The PDK used here is ASAP7 with modified .lib files: the timing, capacitance and power values were changed, while the .lef, .gds and wire RC files are unchanged. All results below are for the modified .lib, and differ from what the original PDK gives.

`src/rtl/muldiv_pkg.sv`:
```
// Shared constants for the iterative multiply/divide sequencer:
// FSM state codes, operation encoding and the counter-width helper.
package muldiv_pkg;

  localparam logic [1:0] IDLE = 2'd0;
  localparam logic [1:0] RUN  = 2'd1;
  localparam logic [1:0] DONE = 2'd2;

  localparam logic OP_MUL = 1'b0;
  localparam logic OP_DIV = 1'b1;

  function automatic int clog2(input int n);
    int r;
    r = 0;
    while ((1 << r) < n) r++;
    return r;
  endfunction

endpackage

```
`src/rtl/muldiv_seq_if.sv`:
```
// Issue-side request/response bundle of the multiply/divide sequencer.
// The issuer holds a request until busy drops; no queuing behind busy.
interface muldiv_seq_if #(parameter int RV = 32);
  logic          start;
  logic          mult;
  logic          div;
  logic [RV-1:0] a;
  logic [RV-1:0] b;
  logic [3:0]    rd_in;
  logic          kill;
  logic          busy;
  logic          done;
  logic [RV-1:0] result;
  logic [3:0]    rd_out;
  logic          div_zero;

  modport master (
    output start, mult, div, a, b, rd_in, kill,
    input  busy, done, result, rd_out, div_zero
  );

  modport slave (
    input  start, mult, div, a, b, rd_in, kill,
    output busy, done, result, rd_out, div_zero
  );
endinterface

```
`src/rtl/muldiv_step.sv`:
```
// One combinational iteration: shift-add multiply step or restoring divide step.
// Zero latency; the sequencer registers every output.
module muldiv_step
  import muldiv_pkg::*;
#(
  parameter int RV = 32
) (
  input  logic          op,
  input  logic [RV:0]   acc_rem,
  input  logic [RV-1:0] ma_dq,
  input  logic [RV-1:0] mb_dv,
  output logic [RV:0]   acc_rem_nxt,
  output logic [RV-1:0] ma_dq_nxt,
  output logic [RV-1:0] mb_dv_nxt
);

  logic [RV:0] rem_sh;
  logic [RV:0] rem_sub;

  always_comb begin
    acc_rem_nxt = acc_rem;
    ma_dq_nxt   = ma_dq;
    mb_dv_nxt   = mb_dv;
    rem_sh      = {acc_rem[RV-1:0], ma_dq[RV-1]};
    rem_sub     = rem_sh - {1'b0, mb_dv};
    if (op == OP_MUL) begin
      // Carry into the top bit is harmless: only the low RV bits are returned.
      acc_rem_nxt = acc_rem + {1'b0, (mb_dv[0] ? ma_dq : '0)};
      ma_dq_nxt   = ma_dq << 1;
      mb_dv_nxt   = mb_dv >> 1;
    end else if (rem_sh >= {1'b0, mb_dv}) begin
      acc_rem_nxt = rem_sub;
      ma_dq_nxt   = {ma_dq[RV-2:0], 1'b1};
    end else begin
      acc_rem_nxt = rem_sh;
      ma_dq_nxt   = {ma_dq[RV-2:0], 1'b0};
    end
  end

endmodule

```
`src/rtl/muldiv_seq.sv`:
```
// Iterative MULT/DIVU sequencer: accept in IDLE, done RV+1 cycles later (1 for early outs).
// Requests arriving while busy are dropped; kill aborts to IDLE without a done.
module muldiv_seq
  import muldiv_pkg::*;
#(
  parameter int RV = 32
) (
  input logic        clk,
  input logic        reset_n,
  muldiv_seq_if.slave bus
);

  localparam int CW = clog2(RV);

  logic [1:0]    state;
  logic [CW-1:0] cnt;
  logic          op;
  logic [RV:0]   acc_rem;
  logic [RV-1:0] ma_dq;
  logic [RV-1:0] mb_dv;
  logic [RV:0]   acc_rem_nxt;
  logic [RV-1:0] ma_dq_nxt;
  logic [RV-1:0] mb_dv_nxt;

  logic          busy_q;
  logic          done_q;
  logic [RV-1:0] result_q;
  logic [3:0]    rd_q;
  logic          dz_q;

  logic accept;
  logic sel_op;

  assign accept = bus.start & ~busy_q & ~bus.kill & (bus.mult | bus.div);
  assign sel_op = bus.mult ? OP_MUL : OP_DIV;

  muldiv_step #(.RV(RV)) u_step (
    .op          (op),
    .acc_rem     (acc_rem),
    .ma_dq       (ma_dq),
    .mb_dv       (mb_dv),
    .acc_rem_nxt (acc_rem_nxt),
    .ma_dq_nxt   (ma_dq_nxt),
    .mb_dv_nxt   (mb_dv_nxt)
  );

  always_ff @(posedge clk or negedge reset_n) begin
    if (!reset_n) begin
      state    <= IDLE;
      cnt      <= '0;
      op       <= OP_MUL;
      acc_rem  <= '0;
      ma_dq    <= '0;
      mb_dv    <= '0;
      busy_q   <= 1'b0;
      done_q   <= 1'b0;
      result_q <= '0;
      rd_q     <= '0;
      dz_q     <= 1'b0;
    end else begin
      done_q <= 1'b0;
      if (bus.kill) begin
        state  <= IDLE;
        busy_q <= 1'b0;
      end else begin
        case (state)
          IDLE: begin
            if (accept) begin
              op      <= sel_op;
              acc_rem <= '0;
              ma_dq   <= bus.a;
              mb_dv   <= bus.b;
              rd_q    <= bus.rd_in;
              dz_q    <= 1'b0;
              cnt     <= CW'(RV - 1);
              busy_q  <= 1'b1;
              if (sel_op == OP_DIV && bus.b == '0) begin
                state    <= DONE;
                done_q   <= 1'b1;
                result_q <= '1;
                dz_q     <= 1'b1;
              end else if (sel_op == OP_MUL && (bus.a == '0 || bus.b == '0)) begin
                state    <= DONE;
                done_q   <= 1'b1;
                result_q <= '0;
              end else begin
                state <= RUN;
              end
            end
          end
          RUN: begin
            acc_rem <= acc_rem_nxt;
            ma_dq   <= ma_dq_nxt;
            mb_dv   <= mb_dv_nxt;
            cnt     <= cnt - 1'b1;
            // Final iteration: publish the step output directly so done lands at T+RV+1.
            if (cnt == '0) begin
              state    <= DONE;
              done_q   <= 1'b1;
              result_q <= (op == OP_MUL) ? acc_rem_nxt[RV-1:0] : ma_dq_nxt;
            end
          end
          DONE: begin
            state  <= IDLE;
            busy_q <= 1'b0;
          end
          default: begin
            state  <= IDLE;
            busy_q <= 1'b0;
          end
        endcase
      end
    end
  end

  assign bus.busy     = busy_q;
  assign bus.done     = done_q;
  assign bus.result   = result_q;
  assign bus.rd_out   = rd_q;
  assign bus.div_zero = dz_q;

endmodule

```
`src/flat_wrapper.sv`:
```
// flat-port wrapper written by rule: the top's interface ports become plain ports
module muldiv_seq_flat import muldiv_pkg::*;
#(
  parameter int RV = 32
)
  (clk, reset_n, bus_start, bus_mult, bus_div, bus_a, bus_b, bus_rd_in, bus_kill, bus_busy, bus_done, bus_result, bus_rd_out, bus_div_zero);
  muldiv_seq_if #(.RV(RV)) bus_i ();
  input logic clk;
  input logic reset_n;
  input wire logic [$bits(bus_i.start)-1:0] bus_start;
  input wire logic [$bits(bus_i.mult)-1:0] bus_mult;
  input wire logic [$bits(bus_i.div)-1:0] bus_div;
  input wire logic [$bits(bus_i.a)-1:0] bus_a;
  input wire logic [$bits(bus_i.b)-1:0] bus_b;
  input wire logic [$bits(bus_i.rd_in)-1:0] bus_rd_in;
  input wire logic [$bits(bus_i.kill)-1:0] bus_kill;
  output wire logic [$bits(bus_i.busy)-1:0] bus_busy;
  output wire logic [$bits(bus_i.done)-1:0] bus_done;
  output wire logic [$bits(bus_i.result)-1:0] bus_result;
  output wire logic [$bits(bus_i.rd_out)-1:0] bus_rd_out;
  output wire logic [$bits(bus_i.div_zero)-1:0] bus_div_zero;
  assign bus_i.start = bus_start;
  assign bus_i.mult = bus_mult;
  assign bus_i.div = bus_div;
  assign bus_i.a = bus_a;
  assign bus_i.b = bus_b;
  assign bus_i.rd_in = bus_rd_in;
  assign bus_i.kill = bus_kill;
  assign bus_busy = bus_i.busy;
  assign bus_done = bus_i.done;
  assign bus_result = bus_i.result;
  assign bus_rd_out = bus_i.rd_out;
  assign bus_div_zero = bus_i.div_zero;
  muldiv_seq #(.RV(RV)) u_core (.clk(clk), .reset_n(reset_n), .bus(bus_i));
endmodule
```
`config.mk`:
```
export PLATFORM = asap7
export DESIGN_NAME = muldiv_seq_flat
export DESIGN_NICKNAME = d
export VERILOG_FILES = /design/src/rtl/muldiv_pkg.sv /design/src/rtl/muldiv_seq_if.sv /design/src/rtl/muldiv_step.sv /design/src/rtl/muldiv_seq.sv /design/src/flat_wrapper.sv
export SDC_FILE = /design/constraint.sdc
export NUM_CORES = 1
export LEC_CHECK = 0
export ABC_CLOCK_PERIOD_IN_PS = 390
export BC_NLDM_LIB_FILES = /design/modified/asap7sc7p5t_AO_RVT_FF_nldm_211120.lib /design/modified/asap7sc7p5t_INVBUF_RVT_FF_nldm_220122.lib /design/modified/asap7sc7p5t_OA_RVT_FF_nldm_211120.lib /design/modified/asap7sc7p5t_SIMPLE_RVT_FF_nldm_211120.lib /design/modified/asap7sc7p5t_SEQ_RVT_FF_nldm_220123.lib
export BUFFER_PORTS_ARGS = -buffer_cell BUFx2_ASAP7_75t_R
export CORE_AREA = 0.8 0.8 29.2 22.4
export CORNER = BC
export CTS_BUF_LIST = BUFx16f_ASAP7_75t_R
export DETAILED_ROUTE_END_ITERATION = 7
export DIE_AREA = 0 0 30 23.2
export PLACE_DENSITY = 0.61
export SLEW_MARGIN = 20
export SYNTH_ARGS = -nofsm -noshare
export SYNTH_HDL_FRONTEND = slang
export SYNTH_SLANG_ARGS = --single-unit
```
`constraint.sdc`:
```
# times in ps, capacitances in fF
create_clock -name clk -period 390 [get_ports clk]
set_input_delay 58.5 -clock clk [delete_from_list [all_inputs] [get_ports clk]]
set_output_delay 58.5 -clock clk [all_outputs]
set_load 0.5 [all_outputs]
```
`asap7_excerpts/config.mk`:
```
# Excerpt of asap7/config.mk
# A value set with ?= is a default, which the design's own settings replace.
export DONT_USE_CELLS          = *x1p*_ASAP7* *xp*_ASAP7*
export DONT_USE_CELLS          += SDF* ICG*
export IO_PLACER_H             ?= M4
export IO_PLACER_V             ?= M5
export MIN_ROUTING_LAYER       ?= M2
export MIN_CLK_ROUTING_LAYER   ?= M4
export MAX_ROUTING_LAYER       ?= M7
```
`asap7_excerpts/tech.lef`:
```
# Excerpt of asap7/lef/asap7_tech_1x_201209.lef
LAYER M1
  TYPE ROUTING ;
  DIRECTION VERTICAL ;
  PITCH 0.036 ;
  WIDTH 0.018 ;
END M1
LAYER M2
  TYPE ROUTING ;
  DIRECTION HORIZONTAL ;
  WIDTH 0.018 ;
  PITCH 0.045 0.036 ;
END M2
LAYER M3
  TYPE ROUTING ;
  DIRECTION VERTICAL ;
  PITCH 0.036 ;
  WIDTH 0.018 ;
END M3
LAYER M4
  TYPE ROUTING ;
  DIRECTION HORIZONTAL ;
  PITCH 0.048 ;
  WIDTH 0.024 ;
END M4
LAYER M5
  TYPE ROUTING ;
  DIRECTION VERTICAL ;
  PITCH 0.048 ;
  WIDTH 0.024 ;
END M5
LAYER M6
  TYPE ROUTING ;
  DIRECTION HORIZONTAL ;
  PITCH 0.064 ;
  WIDTH 0.032 ;
END M6
LAYER M7
  TYPE ROUTING ;
  DIRECTION VERTICAL ;
  PITCH 0.064 ;
  WIDTH 0.032 ;
  TYPE ROUTING ;
  DIRECTION VERTICAL ;
END M7
# Excerpt of asap7/lef/asap7sc7p5t_28_R_1x_220121a.lef
SITE asap7sc7p5t
  CLASS CORE ;
  SIZE 0.054 BY 0.270 ;
END asap7sc7p5t
```
`asap7_excerpts/setRC.tcl`:
```
# Excerpt of asap7/setRC.tcl
# kohm/um and fF/um, for estimates until the routed wires are extracted.
set_layer_rc -layer M2 -resistance 4.62311E-02 -capacitance 1.84542E-01
set_layer_rc -layer M3 -resistance 3.63251E-02 -capacitance 1.53955E-01
set_layer_rc -layer M4 -resistance 2.03083E-02 -capacitance 1.89434E-01
set_layer_rc -layer M5 -resistance 1.93005E-02 -capacitance 1.71593E-01
set_layer_rc -layer M6 -resistance 1.18619E-02 -capacitance 1.76146E-01
set_layer_rc -layer M7 -resistance 1.25311E-02 -capacitance 1.47030E-01
set_wire_rc -signal -resistance 3.23151E-02 -capacitance 1.73323E-01
set_wire_rc -clock -resistance 5.13971E-02 -capacitance 1.44549E-01
```
`asap7_excerpts/modified/cells.lib`:
```
/* modified .lib (not the original values) */
/* Excerpt of the modified library that the flow read. It holds, for a selection of cell families,
   the type with the most instances after synthesis of run 1. Some cells of the worst setup path
   after synthesis of run 1 are included. Some of that path's arcs have their delay table, with only
   the index points near the path's slews and loads. Of an arc's conditions, only those that set its
   delay on the path are kept. Further tables are examples, with their first few index points only.
   All files have the units and conditions of the first. Other cells, attributes and tables are
   omitted. */
/* /design/modified/asap7sc7p5t_AO_RVT_FF_nldm_211120.lib (modified) */
library (asap7sc7p5t_AO_RVT_FF_nldm_211120) {
  delay_model : table_lookup;
  capacitive_load_unit (1,ff);
  leakage_power_unit : "1pW";
  time_unit : "1ps";
  voltage_unit : "1V";
  input_threshold_pct_fall : 50;
  input_threshold_pct_rise : 50;
  nom_voltage : 0.77;
  output_threshold_pct_fall : 50;
  output_threshold_pct_rise : 50;
  slew_lower_threshold_pct_fall : 10;
  slew_lower_threshold_pct_rise : 10;
  slew_upper_threshold_pct_fall : 90;
  slew_upper_threshold_pct_rise : 90;
  lu_table_template (delay_template_7x7_x1) {
    variable_1 : input_net_transition;
    variable_2 : total_output_net_capacitance;
  }
  cell (AO21x1_ASAP7_75t_R) {
    area : 0.08748;
    leakage_power () {
      value : 72.9934;
    }
    pin (Y) {
      direction : output;
      function : "(A1 * A2) + (B)";
      max_capacitance : 46.08;
      timing () {
        related_pin : "A1";
        timing_sense : positive_unate;
        timing_type : combinational;
        cell_fall (delay_template_7x7_x1) {
          index_1 ("10, 20");
          index_2 ("0.72, 1.44, 2.88, 5.76");
          values ( \
            "14.0171, 15.9597, 19.331, 25.4976", \
            "16.5771, 18.5356, 21.9131, 28.0847" \
          );
        }
      }
    }
    pin (A1) {
      direction : input;
      capacitance : 0.483606;
    }
    pin (A2) {
      direction : input;
      capacitance : 0.494655;
    }
    pin (B) {
      direction : input;
      capacitance : 0.494881;
    }
  }
}
/* /design/modified/asap7sc7p5t_INVBUF_RVT_FF_nldm_220122.lib (modified) */
library (asap7sc7p5t_INVBUF_RVT_FF_nldm_211120) {
  lu_table_template (delay_template_7x7_x1) {
    variable_1 : input_net_transition;
    variable_2 : total_output_net_capacitance;
  }
  power_lut_template (power_template_7x7_x1) {
    variable_1 : input_transition_time;
    variable_2 : total_output_net_capacitance;
  }
  cell (BUFx2_ASAP7_75t_R) {
    area : 0.0729;
    leakage_power () {
      value : 66.9735;
    }
    pin (Y) {
      direction : output;
      function : "A";
      max_capacitance : 92.16;
      timing () {
        related_pin : "A";
        timing_sense : positive_unate;
        timing_type : combinational;
        cell_fall (delay_template_7x7_x1) {
          index_1 ("5, 10, 20, 40");
          index_2 ("1.44, 2.88, 5.76, 11.52, 23.04");
          values ( \
            "12.7253, 14.8252, 18.4499, 25.0448, 37.8306", \
            "14.2813, 16.3828, 19.9797, 26.5726, 39.3726", \
            "17.2507, 19.3604, 22.9599, 29.5127, 42.3056", \
            "21.7674, 24.0001, 27.7223, 34.3612, 47.1704" \
          );
        }
      }
      internal_power () {
        related_pin : "A";
        rise_power (power_template_7x7_x1) {
          index_1 ("5, 10");
          index_2 ("1.44, 2.88, 5.76");
          values ( \
            "0.214042, 0.22381, 0.234177", \
            "0.207635, 0.21614, 0.22601" \
          );
        }
      }
    }
    pin (A) {
      direction : input;
      capacitance : 0.4097;
    }
  }
  cell (INVx1_ASAP7_75t_R) {
    area : 0.04374;
    leakage_power () {
      value : 29.0284;
    }
    pin (Y) {
      direction : output;
      function : "!A";
      max_capacitance : 46.08;
      timing () {
        related_pin : "A";
        timing_sense : negative_unate;
        timing_type : combinational;
        cell_fall (delay_template_7x7_x1) {
          index_1 ("20, 40, 80");
          index_2 ("0.72, 1.44, 2.88");
          values ( \
            "8.70644, 11.8874, 16.7999", \
            "10.9407, 15.2295, 21.8723", \
            "13.5791, 19.3342, 28.1046" \
          );
        }
      }
    }
    pin (A) {
      direction : input;
      capacitance : 0.478601;
    }
  }
}
/* /design/modified/asap7sc7p5t_OA_RVT_FF_nldm_211120.lib (modified) */
library (asap7sc7p5t_OA_RVT_FF_nldm_211120) {
  lu_table_template (delay_template_7x7_x1) {
    variable_1 : input_net_transition;
    variable_2 : total_output_net_capacitance;
  }
  cell (OA211x2_ASAP7_75t_R) {
    area : 0.11664;
    leakage_power () {
      value : 62.6259;
    }
    pin (Y) {
      direction : output;
      function : "(A1 * B * C) + (A2 * B * C)";
      max_capacitance : 92.16;
      timing () {
        related_pin : "A1";
        timing_sense : positive_unate;
        timing_type : combinational;
        cell_fall (delay_template_7x7_x1) {
          index_1 ("10, 20, 40");
          index_2 ("1.44, 2.88");
          values ( \
            "19.4071, 21.7292", \
            "21.196, 23.504", \
            "24.5934, 26.9461" \
          );
        }
      }
    }
    pin (A1) {
      direction : input;
      capacitance : 0.470814;
    }
    pin (A2) {
      direction : input;
      capacitance : 0.496265;
    }
    pin (B) {
      direction : input;
      capacitance : 0.380205;
    }
    pin (C) {
      direction : input;
      capacitance : 0.389117;
    }
  }
}
/* /design/modified/asap7sc7p5t_SIMPLE_RVT_FF_nldm_211120.lib (modified) */
library (asap7sc7p5t_SIMPLE_RVT_FF_nldm_250407) {
  lu_table_template (delay_template_7x7) {
    variable_1 : input_net_transition;
    variable_2 : total_output_net_capacitance;
  }
  power_lut_template (power_template_7x7) {
    variable_1 : input_transition_time;
    variable_2 : total_output_net_capacitance;
  }
  cell (AND2x2_ASAP7_75t_R) {
    area : 0.08748;
    cell_leakage_power : 95.959;
    leakage_power () {
      value : 95.959;
    }
    pin (Y) {
      direction : output;
      function : "(A * B)";
      max_capacitance : 92.16;
      timing () {
        related_pin : "A";
        timing_sense : positive_unate;
        timing_type : combinational;
        cell_rise (delay_template_7x7) {
          index_1 ("5, 10");
          index_2 ("1.44, 2.88, 5.76");
          values ( \
            "10.8483, 12.7058, 15.9101", \
            "11.5723, 13.4281, 16.6282" \
          );
        }
      }
    }
    pin (A) {
      direction : input;
      capacitance : 0.537251;
    }
    pin (B) {
      direction : input;
      capacitance : 0.54816;
    }
  }
  cell (FAx1_ASAP7_75t_R) {
    area : 0.20412;
    pin (CON) {
      direction : output;
      function : "(!A * !B) + (!A * !CI) + (!B * !CI)";
      max_capacitance : 46.08;
      timing () {
        related_pin : "B";
        timing_sense : negative_unate;
        timing_type : combinational;
        when : "(!A * CI)";
        cell_rise (delay_template_7x7) {
          index_1 ("5, 10, 20");
          index_2 ("0.72, 1.44");
          values ( \
            "16.174, 20.3237", \
            "17.62, 21.8239", \
            "20.8061, 25.0092" \
          );
        }
      }
    }
    pin (SN) {
      direction : output;
      function : "(A * B * !CI) + (A * !B * CI) + (!A * B * CI) + (!A * !B * !CI)";
      max_capacitance : 46.08;
    }
    pin (A) {
      direction : input;
      capacitance : 1.49159;
    }
    pin (B) {
      direction : input;
      capacitance : 1.63665;
    }
    pin (CI) {
      direction : input;
      capacitance : 1.20544;
    }
  }
  cell (MAJx2_ASAP7_75t_R) {
    area : 0.13122;
    cell_leakage_power : 153.564;
    leakage_power () {
      value : 153.564;
    }
    pin (Y) {
      direction : output;
      function : "(A * B) + (A * C) + (B * C)";
      max_capacitance : 92.16;
    }
    pin (A) {
      direction : input;
      capacitance : 0.481865;
    }
    pin (B) {
      direction : input;
      capacitance : 0.913011;
    }
    pin (C) {
      direction : input;
      capacitance : 0.786254;
    }
  }
  cell (NAND2x1_ASAP7_75t_R) {
    area : 0.08748;
    cell_leakage_power : 41.623;
    leakage_power () {
      value : 41.623;
    }
    pin (Y) {
      direction : output;
      function : "(!A) + (!B)";
      max_capacitance : 46.08;
      timing () {
        related_pin : "B";
        timing_sense : negative_unate;
        timing_type : combinational;
        cell_rise (delay_template_7x7) {
          index_1 ("5, 10");
          index_2 ("0.72, 1.44");
          values ( \
            "5.04598, 6.73279", \
            "6.32113, 8.03228" \
          );
        }
      }
    }
    pin (A) {
      direction : input;
      capacitance : 0.960292;
    }
    pin (B) {
      direction : input;
      capacitance : 0.961689;
    }
  }
  cell (NOR2x1_ASAP7_75t_R) {
    area : 0.08748;
    cell_leakage_power : 43.5793;
    leakage_power () {
      value : 43.5793;
    }
    pin (Y) {
      direction : output;
      function : "(!A * !B)";
      max_capacitance : 46.08;
      timing () {
        related_pin : "A";
        timing_sense : negative_unate;
        timing_type : combinational;
        cell_rise (delay_template_7x7) {
          index_1 ("5, 10");
          index_2 ("0.72, 1.44");
          values ( \
            "6.52121, 8.33682", \
            "7.69256, 9.56612" \
          );
        }
      }
    }
    pin (A) {
      direction : input;
      capacitance : 0.882446;
    }
    pin (B) {
      direction : input;
      capacitance : 0.894394;
    }
  }
  cell (OR2x2_ASAP7_75t_R) {
    area : 0.08748;
    cell_leakage_power : 87.5752;
    leakage_power () {
      value : 87.5752;
    }
    pin (Y) {
      direction : output;
      function : "(A) + (B)";
      max_capacitance : 92.16;
    }
    pin (A) {
      direction : input;
      capacitance : 0.38466;
    }
    pin (B) {
      direction : input;
      capacitance : 0.383268;
    }
  }
  cell (OR3x1_ASAP7_75t_R) {
    area : 0.08748;
    pin (Y) {
      direction : output;
      function : "(A) + (B) + (C)";
      max_capacitance : 46.08;
      timing () {
        related_pin : "B";
        timing_sense : positive_unate;
        timing_type : combinational;
        cell_fall (delay_template_7x7) {
          index_1 ("10, 20, 40");
          index_2 ("0.72, 1.44");
          values ( \
            "13.7869, 15.5262", \
            "15.2829, 17.0207", \
            "17.6715, 19.4666" \
          );
        }
      }
    }
    pin (A) {
      direction : input;
      capacitance : 0.437976;
    }
    pin (B) {
      direction : input;
      capacitance : 0.410835;
    }
    pin (C) {
      direction : input;
      capacitance : 0.433;
    }
  }
  cell (TIEHIx1_ASAP7_75t_R) {
    area : 0.04374;
    cell_leakage_power : 0.821604;
    leakage_power () {
      value : 0.821604;
    }
    pin (H) {
      direction : output;
      function : "1";
    }
  }
  cell (XNOR2x2_ASAP7_75t_R) {
    area : 0.16038;
    cell_leakage_power : 123.492;
    leakage_power () {
      value : 123.492;
    }
    pin (Y) {
      direction : output;
      function : "(A * B) + (!A * !B)";
      max_capacitance : 92.16;
      timing () {
        related_pin : "A";
        timing_sense : positive_unate;
        timing_type : combinational;
        when : "B";
        cell_fall (delay_template_7x7) {
          index_1 ("5, 10, 20");
          index_2 ("1.44, 2.88, 5.76");
          values ( \
            "16.1203, 18.2951, 21.8571", \
            "17.0916, 19.267, 22.8426", \
            "18.9948, 21.1593, 24.7351" \
          );
        }
      }
      internal_power () {
        related_pin : "B";
        rise_power (power_template_7x7) {
          index_1 ("5, 10");
          index_2 ("1.44, 2.88");
          values ( \
            "1.7297, 1.757", \
            "1.71318, 1.73884" \
          );
        }
      }
    }
    pin (A) {
      direction : input;
      capacitance : 0.833325;
    }
    pin (B) {
      direction : input;
      capacitance : 0.781042;
    }
  }
}
/* /design/modified/asap7sc7p5t_SEQ_RVT_FF_nldm_220123.lib (modified) */
library (asap7sc7p5t_SEQ_RVT_FF_nldm_220123) {
  lu_table_template (delay_template_7x7) {
    variable_1 : input_net_transition;
    variable_2 : total_output_net_capacitance;
  }
  power_lut_template (passive_power_template_7x1) {
    variable_1 : input_transition_time;
  }
  cell (DFFASRHQNx1_ASAP7_75t_R) {
    area : 0.37908;
    leakage_power () {
      value : 165.884;
    }
    pin (QN) {
      direction : output;
      function : "IQN";
      max_capacitance : 46.08;
      timing () {
        related_pin : "CLK";
        timing_sense : non_unate;
        timing_type : rising_edge;
        cell_fall (delay_template_7x7) {
          index_1 ("5, 10");
          index_2 ("1.44, 2.88, 5.76");
          values ( \
            "31.9482, 36.9377, 44.548", \
            "33.1625, 38.1527, 45.7607" \
          );
        }
      }
    }
    pin (CLK) {
      direction : input;
      capacitance : 0.39749;
      internal_power () {
        when : "(!D * !RESETN * !SETN * !QN)";
        rise_power (passive_power_template_7x1) {
          index_1 ("5, 10, 20");
          values ( \
            "0.498405, 0.491193, 0.484208" \
          );
        }
      }
    }
    pin (D) {
      direction : input;
      capacitance : 0.492509;
    }
    pin (RESETN) {
      direction : input;
      capacitance : 0.634298;
    }
    pin (SETN) {
      direction : input;
      capacitance : 0.919923;
    }
    ff (IQN,IQNN) {
      clear : "!SETN";
      clocked_on : "CLK";
      next_state : "!D";
      preset : "!RESETN";
    }
  }
}
```
# results with the modified .lib
# Word-level counts from Yosys, hierarchy flattened
# Index checks and enable logic that the tools add are counted.
# word_totals
reg_bits,144
latch_bits,0
ramBits,0
romBits,0
word_cells,80
memories,0
# classes
add_sub_neg,3
mul,0
n_div,0
n_lt_le_gt_ge,1
eq_ne,8
n_shift,0
mux,37
bitwise,6
reduce_logical,14
# op_table
op,count
two-way mux 32 bit,9
one-hot mux 32 bit (2 select lines),3
two-way mux 33 bit,3
one-hot mux 33 bit (2 select lines),1
zero test 32 bit,2
adder 33 x 32 -> 33 bit,1
greater-or-equal comparator 33 x 32 -> 1 bit,1
subtractor 33 x 32 -> 33 bit,1
two-way mux 1 bit,11
two-way mux 2 bit,5
one-hot mux 5 bit (2 select lines),1
!= test 3 x 2 -> 1 bit (second input constant),2
AND reduction 3 bit,2
zero test 5 bit,1
two-way mux 5 bit,1
AND reduction 5 bit,1
subtractor 5 x 1 -> 5 bit (second input constant),1
!= test 2 x 1 -> 1 bit (second input constant),2
!= test 2 bit (second input constant),2
one-hot mux 1 bit (2 select lines),2
one-hot mux 2 bit (2 select lines),1
AND reduction 2 bit,2
AND reduction 4 bit,1
AND 1 bit,3
8 further kinds,10

# Logic depth before layout (Yosys ltp)
# Gate-level depths: netlist of run 1.
# depth
depth_word,8
ltp_mapped,19

# Cells and area by module
# Synthesis of run 1 repeated with hierarchy kept, for this count alone.
# hier_totals
cells_unflattened,2048
hier_area_um2,239.258
# by_module_without_submodules
module,n_inst,cells_per_inst,area_per_inst_um2,seq_area_each_um2
muldiv_step,1,1206,124.892,0.000
muldiv_seq,1,842,114.366,54.588

# Worst setup path before layout of run 1
# No wires, ideal clock.
# synth_timing
kind,reg2reg
startpoint,register u_core.mb_dv[0]
endpoint,register u_core.acc_rem[24]
setup_time_ps,11.4
arrival_time_ps,369.4
t_required_ps,378.6
setup_slack_ps,9.2
path_stages_with_launch,20
cell_sequence,DFFASRHQNx1 > BUFx3 > BUFx2 > BUFx3 > BUFx2 > BUFx2 > OR3x1 > BUFx2 > FAx1 > INVx1 > AO21x1 > OA33x2 > AO221x1 > AO21x1 > OA31x2 > OA211x2 > XNOR2x2 > NAND2x1 > AO32x1 > BUFx3
# synth_via
elab_chain_cells,4
# synth_lines
element,line,text
from (decl),muldiv_seq.sv:20,logic [RV-1:0] mb_dv;
from (signal assigned),muldiv_seq.sv:72,mb_dv <= bus.b;
from (signal assigned),muldiv_seq.sv:94,mb_dv <= mb_dv_nxt;
two-way mux 32 bit (tied with other cells),muldiv_step.sv:28,"acc_rem_nxt = acc_rem + {1'b0, (mb_dv[0] ? ma_dq : '0)};"
adder 33 x 32 -> 33 bit / two-way mux 33 bit (equally long branches),"muldiv_step.sv:28, muldiv_step.sv:31",
two-way mux 33 bit (*),muldiv_step.sv:26,if (op == OP_MUL) begin
one-hot mux 33 bit (2 select lines) (*),muldiv_seq.sv:66,case (state)
to (signal assigned),muldiv_seq.sv:92,acc_rem <= acc_rem_nxt;
to (decl),muldiv_seq.sv:18,logic [RV:0] acc_rem;
# Mark *: on every way between the ends. The rest lies on a longest branch, timed or not.
# A chain may end at the register's enable or synchronous reset.

# Final worst setup path of run 1
# layout_timing
startpoint,register u_core.mb_dv[0]
endpoint,register u_core.acc_rem[29]
# The elaborated chain is that of the path after synthesis.

# Use of the excerpt's cells after synthesis of run 1
# synth_cells_by_type
lib_cell,count,total_area_um2
BUFx2,154,11.227
DFFASRHQNx1,143,54.208
AO21x1,127,11.110
NAND2x1,121,10.585
XNOR2x2,114,18.283
INVx1,111,4.855
AND2x2,99,8.661
OA211x2,90,10.498
OR2x2,60,5.249
NOR2x1,59,5.161
OR3x1,45,3.937
MAJx2,33,4.330
FAx1,2,0.408
TIEHIx1,1,0.044
types not in the excerpt (34),497,61.207
total,1656,209.762

# Slew, load and delay along the worst setup path after synthesis of run 1
# No wires, ideal clock.
# synth_launch
kind,reg2reg
launch_clk_at_ps,0.0
# synth_path_arcs
lib_cell,arc,edges,input_transition_ps,fanout,output_load_fF,cell_delay_ps,t_out_ps
DFFASRHQNx1,CLK->QN,rise->fall,0.0,5,2.78,35.4,35.4
BUFx3,A->Y,fall->fall,20.8,10,7.57,21.8,57.1
BUFx2,A->Y,fall->fall,15.1,10,5.74,21.5,78.6
BUFx3,A->Y,fall->fall,16.5,10,6.63,19.8,98.4
BUFx2,A->Y,fall->fall,13.6,10,7.15,22.6,121.0
BUFx2,A->Y,fall->fall,19.6,10,6.95,24.2,145.2
OR3x1,B->Y,fall->fall,19.3,1,0.41,14.4,159.6
BUFx2,A->Y,fall->fall,4.8,2,2.21,13.8,173.4
FAx1,B->CON,fall->rise,8.4,2,1.26,20.3,193.7
INVx1,A->Y,rise->fall,34.6,3,1.59,15.0,208.7
AO21x1,A2->Y,fall->fall,18.4,1,0.52,14.6,223.3
OA33x2,B2->Y,fall->fall,5.7,3,1.75,22.1,245.4
AO221x1,B2->Y,fall->fall,10.7,3,1.78,21.9,267.3
AO21x1,A1->Y,fall->fall,12.4,3,2.02,18.0,285.2
OA31x2,A3->Y,fall->fall,11.9,5,3.55,18.1,303.4
OA211x2,A1->Y,fall->fall,12.4,1,0.83,18.9,322.2
XNOR2x2,A->Y,fall->fall,8.1,2,1.46,16.7,339.0
NAND2x1,B->Y,fall->rise,7.3,1,0.37,4.8,343.7
AO32x1,A2->Y,rise->rise,8.1,1,0.49,14.8,358.6
BUFx3,A->Y,rise->rise,7.8,1,0.49,10.8,369.4
# synth_path_end
arrival_time_ps,369.4
t_required_ps,378.6
setup_slack_ps,9.2

# results with the modified .lib
==> results_dict.tcl, run 1 <==
set metrics [dict create \
    status "complete, no violations" \
    synth_top_area_share 0.2584 \
    syn_area_um2 209.8 \
    firstDrtPassIters 4 \
    yosysTopAreaCell "DFFASRHQNx1" \
    fin_area_um2 228.0 \
    h-tree-depth 4 \
    dpl.hpwl_um 4167 \
    rows 79 \
    crit_start "u_core.mb_dv[0]$_DFFE_PN0P_" \
    tns_ps 0 \
    finalWirelength_um 5400 \
    setup_viol_count_final 0 \
    ys_types 48 \
    drc 0 \
    viasPerCell 8.145 \
    cts_resized 0 \
    reg2regPathDepth 11 \
    crit_path_end_kind "flip-flop" \
    yosys_warnings 1 \
    path_class "flip-flop to flip-flop" \
    clk_pin_slew_ps 9 \
    leakagePower_nw 116.4 \
    cts_sinks 143 \
    drive_gt1_frac 0.3877 \
    synthTopCellsByArea "DFFASRHQNx1 (26%), XNOR2x2 (8.7%), BUFx2 (5.4%)" \
    total_power_mw 5.434 \
    synth_seq_area_share 0.2584 \
    critPathMaxFanout 36 \
    grt_pass1_wl_um 8103 \
    grt_max_degree 86 \
    layout_setup_ws_ps 64.74 \
    r2r_start "u_core.mb_dv[0]$_DFFE_PN0P_" \
    worst_setup_path_start_kind "flip-flop" \
    hold_start "u_core.bus.result[12]$_DFFE_PN0P_" \
    antenna_cells 0 \
    grt-ovfl-total 0 \
    die_area_um2 696.0 \
    gp_congestion 0.5926 \
    final_antenna_net_count 0 \
    power.density_mw_per_mm2 23840 \
    area_growth_pct 8.688 \
    io_pins 113 \
    period_needed_ps 325.3 \
    setup.reg_to_reg.worst_slack_ps 65 \
    clock_latency_ps 43 \
    cp.arrival_ps 361 \
    hold_path_end "u_core.bus.result[12]$_DFFE_PN0P_" \
    crit_required_ps 426 \
    regToRegEndpoint "u_core.acc_rem[29]$_DFFE_PN0P_" \
    hold_path.class "flip-flop to flip-flop" \
    drv_slew 0 \
    fp.dieH_um 23.20 \
    clk_path_buf_depth 2 \
    synth_seq_cells 143 \
    dp_slack_ps 80.25 \
    num_vias 16190 \
    maxCapViolations 0 \
    syn_avg_cell_area_um2 0.1267 \
    finalCritPeriodShare 0.8340 \
    fmax_ghz 3.074 \
    port_buffers 112 \
    final_nets 1853 \
    whs_ps 29.15 \
    finalClockSkew_ps 5.449 \
    track_usage 0.09234 \
    grt_pass1_vias 14370 \
    ctsHoldBuffers 0 \
    final_cell_mix "DFFASRHQNx1 (143), TIEHIx1 (143), AO21x1 (127)" \
    start_util 0.3469 \
    wl_per_cell_um 2.716 \
    clock-root-buffer "BUFx16f" \
    numCtsBuffers 17 \
    place_area_um2 218.8 \
    dieWidth_um 30 \
    hold_viol_final 0 \
    grt_setup_unrepaired "no" \
    irDropWorstVdd_uv 8008 \
    worstMarginPinSlew_ps 162.8 \
    min_path_cells 1 \
    cts_setup_buffers 0 \
    relSlewSlack 0.4912 \
    drt_iter0_markers 410 \
    core_area_um2 604.7 \
    syn_inst 1656 \
    cts_tree "done" \
]
[synth_stat cells, drive strengths merged]
library cell	number
OA33	2
OR4	26
NOR2	59
MAJ	33
AOI211	3
TIEHI	1
OA31	10
AND2	99
AO22	11
DFFASRHQN	143
AO211	5
NAND3	8
AO222	1
NAND2	121
FA	2
OR2	60
OR3	45
AOI21	95
AO21	128
AOI22	8
AND4	15
AO31	4
OAI21	33
XNOR2	131
AO32	41
AOI221	6
BUF	177
OR5	10
AND3	45
AO33	1
OA22	12
OA211	90
INV	120
XOR2	18
OA21	61
OAI22	1
AND5	5
OA222	4
NOR3	3
AO221	19
[through the flow]
step	utilization	std cells
final	0.3770	1988
after global routing	0.3770	1988
after CTS	0.3770	1988
after detailed placement	0.3619	1956
after global placement	0.3619	1956
after floorplan	-	1798
[layout make-up]
cell class | instances | area, um2
clock buffers | 20 | 6.415
clock inverters | 12 | 2.756
fillers | 2903 | 376.7
inverters | 120 | 5.380
multi-input cells | 1215 | 136.4
flip-flops and latches | 143 | 54.21
well taps | 198 | 5.774
tie cells | 143 | 6.255
repair buffers | 137 | 10.76
[layer usage]
layer	wire length, um	up-vias	GRT usage
M6	0	0	0
M3	2615	1030	0.1852
M4	543	134	0.02311
M7	0	-	0
M5	120	0	0.01399
M2	2121	9184	0.2274
M1	-	5845	-
[how the worst max path moves through the flow]
stage | endpoint | slack (ps)
6_report | u_core.acc_rem[29]$_DFFE_PN0P_ | 65
5_1_grt | u_core.acc_rem[29]$_DFFE_PN0P_ | 62
4_1_cts | u_core.acc_rem[29]$_DFFE_PN0P_ | 75
3_5_place_dp | u_core.acc_rem[29]$_DFFE_PN0P_ | 80
3_3_place_gp | u_core.acc_rem[29]$_DFFE_PN0P_ | 84
2_1_floorplan | u_core.acc_rem[24]$_DFFE_PN0P_ | 9
[sequential cells by signal (all words and copies together), names as in the netlist]
name                 flops
u_core.state             2
u_core.bus.result       32
u_core.op                1
u_core.acc_rem          32
u_core.cnt               5
u_core.mb_dv            32
u_core.bus.busy          1
u_core.bus.rd_out        4
u_core.ma_dq            32
u_core.bus.div_zero      1
u_core.bus.done          1
[critical path, stage by stage (launching register included)]
cell	delay (ps)
DFFASRHQNx1	60
BUFx6f	29
BUFx6f	27
OR5x1	26
AO33x2	27
AO21x1	17
OA211x2	18
OA31x2	19
OA211x2	19
AO21x1	15
AO32x1	20
AO21x2	16
[where the power goes]
part / internal (mW) / leakage, nW / switching (mW) / total, mW
Combinational: 2.04 / 96.0 / 1.26 / 3.30
Clock: 0.467 / 6.03 / 0.251 / 0.718
Sequential: 1.04 / 14.4 / 0.374 / 1.42
[kinds of logic (layout without fill, tap and decap cells)]
| logic type | after synthesis | after routing | synth area share |
|---|---|---|---|
| AO/OA/AOI/OAI | 535 | 535 | 0.2969 |
| XOR/XNOR | 149 | 149 | 0.1151 |
| adder cells (fa/ha/maj) | 35 | 35 | 0.02259 |
| buffers and inverters | 297 | 289 | 0.09119 |
| flip-flops | 143 | 143 | 0.2584 |
| other | 1 | 143 | 0.0002085 |
| AND/OR/NAND/NOR | 496 | 496 | 0.2156 |
No activity file was read; power rests on OpenSTA's default activity.
==> run 2: changes to the inputs <==
ABC_AREA = 1   (was not set)
ABC_CLOCK_PERIOD_IN_PS = 290   (was 390)
CORE_AREA = 0.8 0.8 30.6 23.4   (was 0.8 0.8 29.2 22.4)
DIE_AREA = 0 0 31.4 24.2   (was 0 0 30 23.2)
clock period = 290 ps   (was 390 ps; I/O delays follow)
# results with the modified .lib
==> results_dict.tcl, run 2 <==
set metrics [dict create \
    grt_pass1_wl_um 9272 \
    grt-ovfl-total 0 \
    grt_pass1_vias 16380 \
    period_needed_ps 264.4 \
    crit_chain "BUFx6f -> BUFx6f -> OR3x1 -> NAND2x1 -> NOR2x1 -> NAND2x1 -> NOR2x1 -> NAND2x1 -> INVx1 -> OAI21x1 -> NAND3x1 -> AOI21x1 -> NAND2x1 -> AOI21x1" \
    port_buffers 112 \
    cts_resized 0 \
    async_flop_share 1.000 \
    dieWidth_um 31.40 \
    crit_path_end_kind "flip-flop" \
    synthTopCellsByArea "DFFASRHQNx1 (23%), AOI21x1 (13%), NAND2x1 (11%)" \
    tns_ps 0 \
    num_vias 18190 \
    syn_inst 2017 \
    fillers 3407 \
    clk_pin_slew_ps 10 \
    cp.arrival_ps 293 \
    swShare 0.4255 \
    firstDrtPassIters 4 \
    maxCapViolations 0 \
    leakagePower_nw 114.5 \
    power.density_mw_per_mm2 37750 \
    yosys_warnings 1 \
    syn_area_um2 230.8 \
    highest_layer "M6" \
    viasPerCell 7.524 \
    wl_per_cell_um 2.558 \
    irDropWorstVdd_uv 12500 \
    rows 83 \
    dr_wl_m3_um 2816 \
    path_common_cell "NAND2x1" \
    drv_slew 0 \
    layout_commonest_cell "NAND2x1" \
    route.m4.wl_um 700 \
    status "complete, no violations" \
    synth_seq_area_share 0.2349 \
    setup_viol_count_final 0 \
    clk_path_buf_depth 2 \
    cts_tree "done" \
    layout.area.seq_um2 54.21 \
    final_cell_mix "NAND2x1 (294), INVx1 (250), AOI21x1 (248)" \
    fp.dieH_um 24.20 \
    hold_viol_final 0 \
    drive_gt1_frac 0.1824 \
    drt_iter0_markers 254 \
    antenna_cells 0 \
    p_int_mw 5.469 \
    synth_commonest_cells "NAND2x1 (294), INVx1 (252), AOI21x1 (248)" \
    yosysMostFrequentCell "NAND2x1" \
    final_nets 2272 \
    grt_setup_unrepaired "no" \
    fmax_ghz 3.782 \
    finalClockSkew_ps 7.828 \
    final_antenna_net_count 0 \
    crit_family "simple AND/OR/NAND/NOR gates" \
    final_core_util 0.3782 \
    crit_required_ps 318 \
    clock-root-buffer "BUFx16f" \
    finalCritPeriodShare 0.9118 \
    critPathBufInv 3 \
    p_clk_frac 0.106 \
    worst_setup_path_start_kind "flip-flop" \
    drt-m2-wl_um 2514 \
    p_comb_frac 0.672 \
    start_util 0.3462 \
    synth_flop_cell "DFFASRHQNx1" \
    track_usage 0.09788 \
    drc 0 \
    clock_latency_ps 46 \
    slowest_stage "DFFASRHQNx1" \
    path_class "flip-flop to flip-flop" \
    relSlewSlack 0.4332 \
    dpl.hpwl_um 5016 \
    cts_sinks 143 \
    h-tree-depth 4 \
    yosysTopAreaCell "DFFASRHQNx1" \
    synth_top_area_share 0.2349 \
    grt_max_degree 72 \
    synth_seq_cells 143 \
    syn_avg_cell_area_um2 0.1144 \
    area_growth_pct 9.248 \
    hold_path.class "primary input to async pin" \
    multi_input_comb_area_um2 154.0 \
    core_area_um2 666.8 \
    numCtsBuffers 17 \
    ctsHoldBuffers 1 \
    critPathMaxFanout 23 \
    cts_setup_buffers 0 \
    power_switching_mw 4.051 \
    io_pins 113 \
    worstMarginPinSlew_ps 181.4 \
    die_area_um2 759.9 \
    power_frac_seq 0.221 \
    gp_congestion 0.6412 \
    finalWirelength_um 6183 \
    crit_path_max_incr_delay_ps 34 \
    ys_types 40 \
]
run 2: cell types whose count changed after synthesis, sizes merged, moves of 39 or more:
cell / delta
BUF: -44
INV: +138
XOR2: +45
OR2: -47
OAI21: +171
AO32: -40
XNOR2: -103
OA21: -39
NAND2: +182
AOI21: +153
OA211: -87
NOR2: +170
run 2: path summary, 6_finish.rpt:
kind / start / end / slack [ps] / depth (start not counted)
worst min-delay path: reset_n / u_core.bus.div_zero$_DFFE_PN0P_ / 8 / 2
min in group clk: bus_rd_in[0] / u_core.bus.rd_out[0]$_DFFE_PN0P_ / 12 / 2
worst max register to register: u_core.mb_dv[0]$_DFFE_PN0P_ / u_core.bus.result[30]$_DFFE_PN0P_ / 26 / 14
worst max-delay path: u_core.mb_dv[0]$_DFFE_PN0P_ / u_core.bus.result[30]$_DFFE_PN0P_ / 26 / 14
worst min register to register: u_core.cnt[4]$_DFFE_PN0P_ / u_core.cnt[4]$_DFFE_PN0P_ / 30 / 1
max in group asynchronous: reset_n / u_core.acc_rem[26]$_DFFE_PN0P_ / 185 / 3
run 2: layout make-up:
cell class / instances / area share
well taps: 208 / 0.02405
flip-flops and latches: 143 / 0.2150
inverters: 258 / 0.04533
repair buffers: 151 / 0.04816
clock buffers: 23 / 0.02926
multi-input cells: 1482 / 0.6106
clock inverters: 9 / 0.002775
tie cells: 143 / 0.02480
run 2: metal layers:
| metal | up-vias | GRT usage |
|---|---|---|
| M2 | 10220 | 0.2452 |
| M5 | 2 | 0.01800 |
| M3 | 1136 | 0.1830 |
| M4 | 136 | 0.03223 |
| M6 | 0 | 0 |
| M7 | - | 0 |
| M1 | 6693 | - |
run 2: cells by family after synthesis:
| family | after synthesis | share of synthesized area |
|---|---|---|
| AND/OR/NAND/NOR | 755 | 0.2993 |
| AO/OA/AOI/OAI | 633 | 0.3019 |
| buffers and inverters | 391 | 0.09785 |
| flip-flops | 143 | 0.2349 |
| XOR/XNOR | 91 | 0.06355 |
| adder cells (fa/ha/maj) | 3 | 0.002337 |
| other | 1 | 0.0001895 |
run 2: worst reg2reg max path: cells and delay by family (launching register included):
family	cells	stage delay (ps)
and+or+nand+nor	8	129
buffers and inverters	3	59
DFF	1	34
AOI/OAI and AO/OA	3	27
run 2: metrics by stage:
step / hold WS, ps / total power, mW / instances / setup slack [ps] / cell area, um2
after floorplan: 27.94 / 7.862 / 2159 / 47.49 / 237.0
after CTS: 0.7296 / 9.507 / 2417 / 23.67 / 252.2
after global placement: 28.97 / 8.428 / 2384 / 42.55 / 244.0
after detailed placement: 29.09 / 8.480 / 2384 / 35.17 / 244.0
after global routing: 7.057 / 9.823 / 2417 / 13.91 / 252.2
final: 8.468 / 9.520 / 2417 / 25.59 / 252.2
run 2: power by group through the flow:
stage / Clock [mW] / Sequential, mW / Combinational (mW)
after floorplan: 0 / 1.84 / 6.02
after global placement: 0 / 2.12 / 6.31
after detailed placement: 0 / 2.13 / 6.36
after CTS: 1.02 / 2.11 / 6.37
after global routing: 1.05 / 2.13 / 6.64
final: 1.01 / 2.11 / 6.40
==> run 3: changes to the inputs <==
ABC_AREA = not set   (was 1)
CORE_AREA = 0.8 0.8 29.2 22.4   (was 0.8 0.8 30.6 23.4)
DIE_AREA = 0 0 30 23.2   (was 0 0 31.4 24.2)
# results with the modified .lib
==> results_dict.tcl, run 3 (synthesis gave the netlist of run 1 again) <==
set metrics [dict create \
    status "complete, no violations" \
    maxCapViolations 0 \
    finalClockSkew_ps 5.484 \
    start_util 0.3469 \
    viasPerCell 8.042 \
    dp_slack_ps 20.23 \
    period_needed_ps 282.5 \
    leakagePower_nw 120.4 \
    critPathMaxFanout 35 \
    clock-root-buffer "BUFx16f" \
    firstDrtPassIters 4 \
    fp.dieH_um 23.20 \
    wl_per_cell_um 2.673 \
    final_cell_mix "DFFASRHQNx1 (143), TIEHIx1 (143), AO21x1 (126)" \
    rows 79 \
    grt_setup_unrepaired "no" \
    port_buffers 112 \
    numCtsBuffers 17 \
    use_m3 0.1895 \
    worst_setup_path_start_kind "flip-flop" \
    grt_max_degree 86 \
    clk_pin_slew_ps 10 \
    dpl.hpwl_um 4325 \
    grt_pass1_vias 14760 \
    drc 0 \
    path_class "flip-flop to flip-flop" \
    irDropWorstVdd_uv 11310 \
    tns_ps 0 \
    die_area_um2 696.0 \
    grt_util_m4 0.02654 \
    grt-ovfl-total 0 \
    crit_path_end_kind "flip-flop" \
    antenna_cells 0 \
    relSlewSlack 0.5285 \
    fin_area_um2 232.9 \
    finalWirelength_um 5479 \
    worstMarginPinSlew_ps 150.9 \
    clock_latency_ps 43 \
    clk_path_buf_depth 2 \
    dieWidth_um 30 \
    crit_required_ps 325 \
    h-tree-depth 4 \
    io_pins 113 \
    cp.arrival_ps 318 \
    drv_slew 0 \
    use_m2 0.2275 \
    whs_ps 17.79 \
    cts_tree "done" \
    cts_setup_buffers 0 \
    final_nets 1915 \
    area_growth_pct 11.04 \
    hold_viol_final 0 \
    hold_path.class "primary input to async pin" \
    core_area_um2 604.7 \
    finalCritPeriodShare 0.9740 \
    layout_setup_ws_ps 7.531 \
    cts_resized 0 \
    drive_gt1_frac 0.4082 \
    num_vias 16490 \
    setup.reg_to_reg.worst_slack_ps 8 \
    grt_pass1_wl_um 8213 \
    cts_sinks 143 \
    gp_congestion 0.5879 \
    ctsHoldBuffers 0 \
    drt_iter0_markers 452 \
    setup_viol_count_final 0 \
    fmax_ghz 3.540 \
    track_usage 0.09384 \
    power.density_mw_per_mm2 32010 \
    final_antenna_net_count 0 \
    top_usage_layer "M2" \
    reg2regPathDepth 11 \
    place_area_um2 224.5 \
]
## run 3: cell types whose count changed in the layout (fill, tap and decap cells not counted), sizes merged, moves of 35 or more
| cell | previous run | this run |
|---|---|---|
| OA21 | 22 | 61 |
| BUF | 174 | 218 |
| XOR2 | 63 | 18 |
| OAI21 | 204 | 33 |
| NOR2 | 229 | 59 |
| XNOR2 | 28 | 131 |
| NAND2 | 303 | 121 |
| AND2 | 64 | 99 |
| AOI21 | 248 | 95 |
| OA211 | 3 | 90 |
| INV | 267 | 128 |
| AO32 | 1 | 41 |
| OR2 | 13 | 60 |
## run 3: where the power goes
| part | internal, mW | switching, mW | leakage [nW] | total, mW |
|---|---|---|---|---|
| logic | 2.90 | 1.91 | 100 | 4.80 |
| registers | 1.40 | 0.330 | 14.4 | 1.73 |
| clock network | 0.594 | 0.327 | 5.63 | 0.921 |
## run 3: path summary, 6_finish.rpt
kind                                              startpoint                                end
hold / removal                                       reset_n        u_core.ma_dq[4]$_DFFE_PN0P_
hold reg to reg            u_core.bus.result[26]$_DFFE_PN0P_  u_core.bus.result[26]$_DFFE_PN0P_
min in group clk                                bus_rd_in[0]   u_core.bus.rd_out[0]$_DFFE_PN0P_
setup / recovery                 u_core.mb_dv[0]$_DFFE_PN0P_     u_core.acc_rem[29]$_DFFE_PN0P_
setup reg to reg                 u_core.mb_dv[0]$_DFFE_PN0P_     u_core.acc_rem[29]$_DFFE_PN0P_
max in group asynchronous                            reset_n       u_core.ma_dq[29]$_DFFE_PN0P_
## run 3: final cells by class
class / count / area [um2]
clock buffers: 19 / 6.094
clock inverters: 13 / 2.289
inverters: 120 / 5.380
flip-flops and latches: 143 / 54.21
well taps: 198 / 5.774
repair buffers: 199 / 16.48
tie cells: 143 / 6.255
multi-input cells: 1215 / 136.5
fillers: 2855 / 371.8
## run 3: layer usage
metal  wire length, um  share of wire
M4                 570           0.10
M3                2663           0.49
M7                   0              0
M2                2131           0.39
M6                   0              0
M5                 114          0.021
## run 3: critical path, stage by stage, from the launching register on
cell	delay, ps
DFFASRHQNx1	37
BUFx6f	20
BUFx6f	20
OR5x1	27
AO33x2	28
AO21x1	17
OA211x2	18
OA31x2	20
OA211x2	20
AO21x1	15
AO32x1	20
AO21x2	15
## run 3: metrics by stage
stage | power (mW) | std cells | util
6_report | 7.457 | 2050 | 0.3852
5_1_grt | 7.681 | 2050 | 0.3852
4_1_cts | 7.447 | 2050 | 0.3852
3_5_place_dp | 6.523 | 2018 | 0.3713
3_3_place_gp | 6.493 | 2018 | 0.3713
2_1_floorplan | 6.089 | 1798 | -
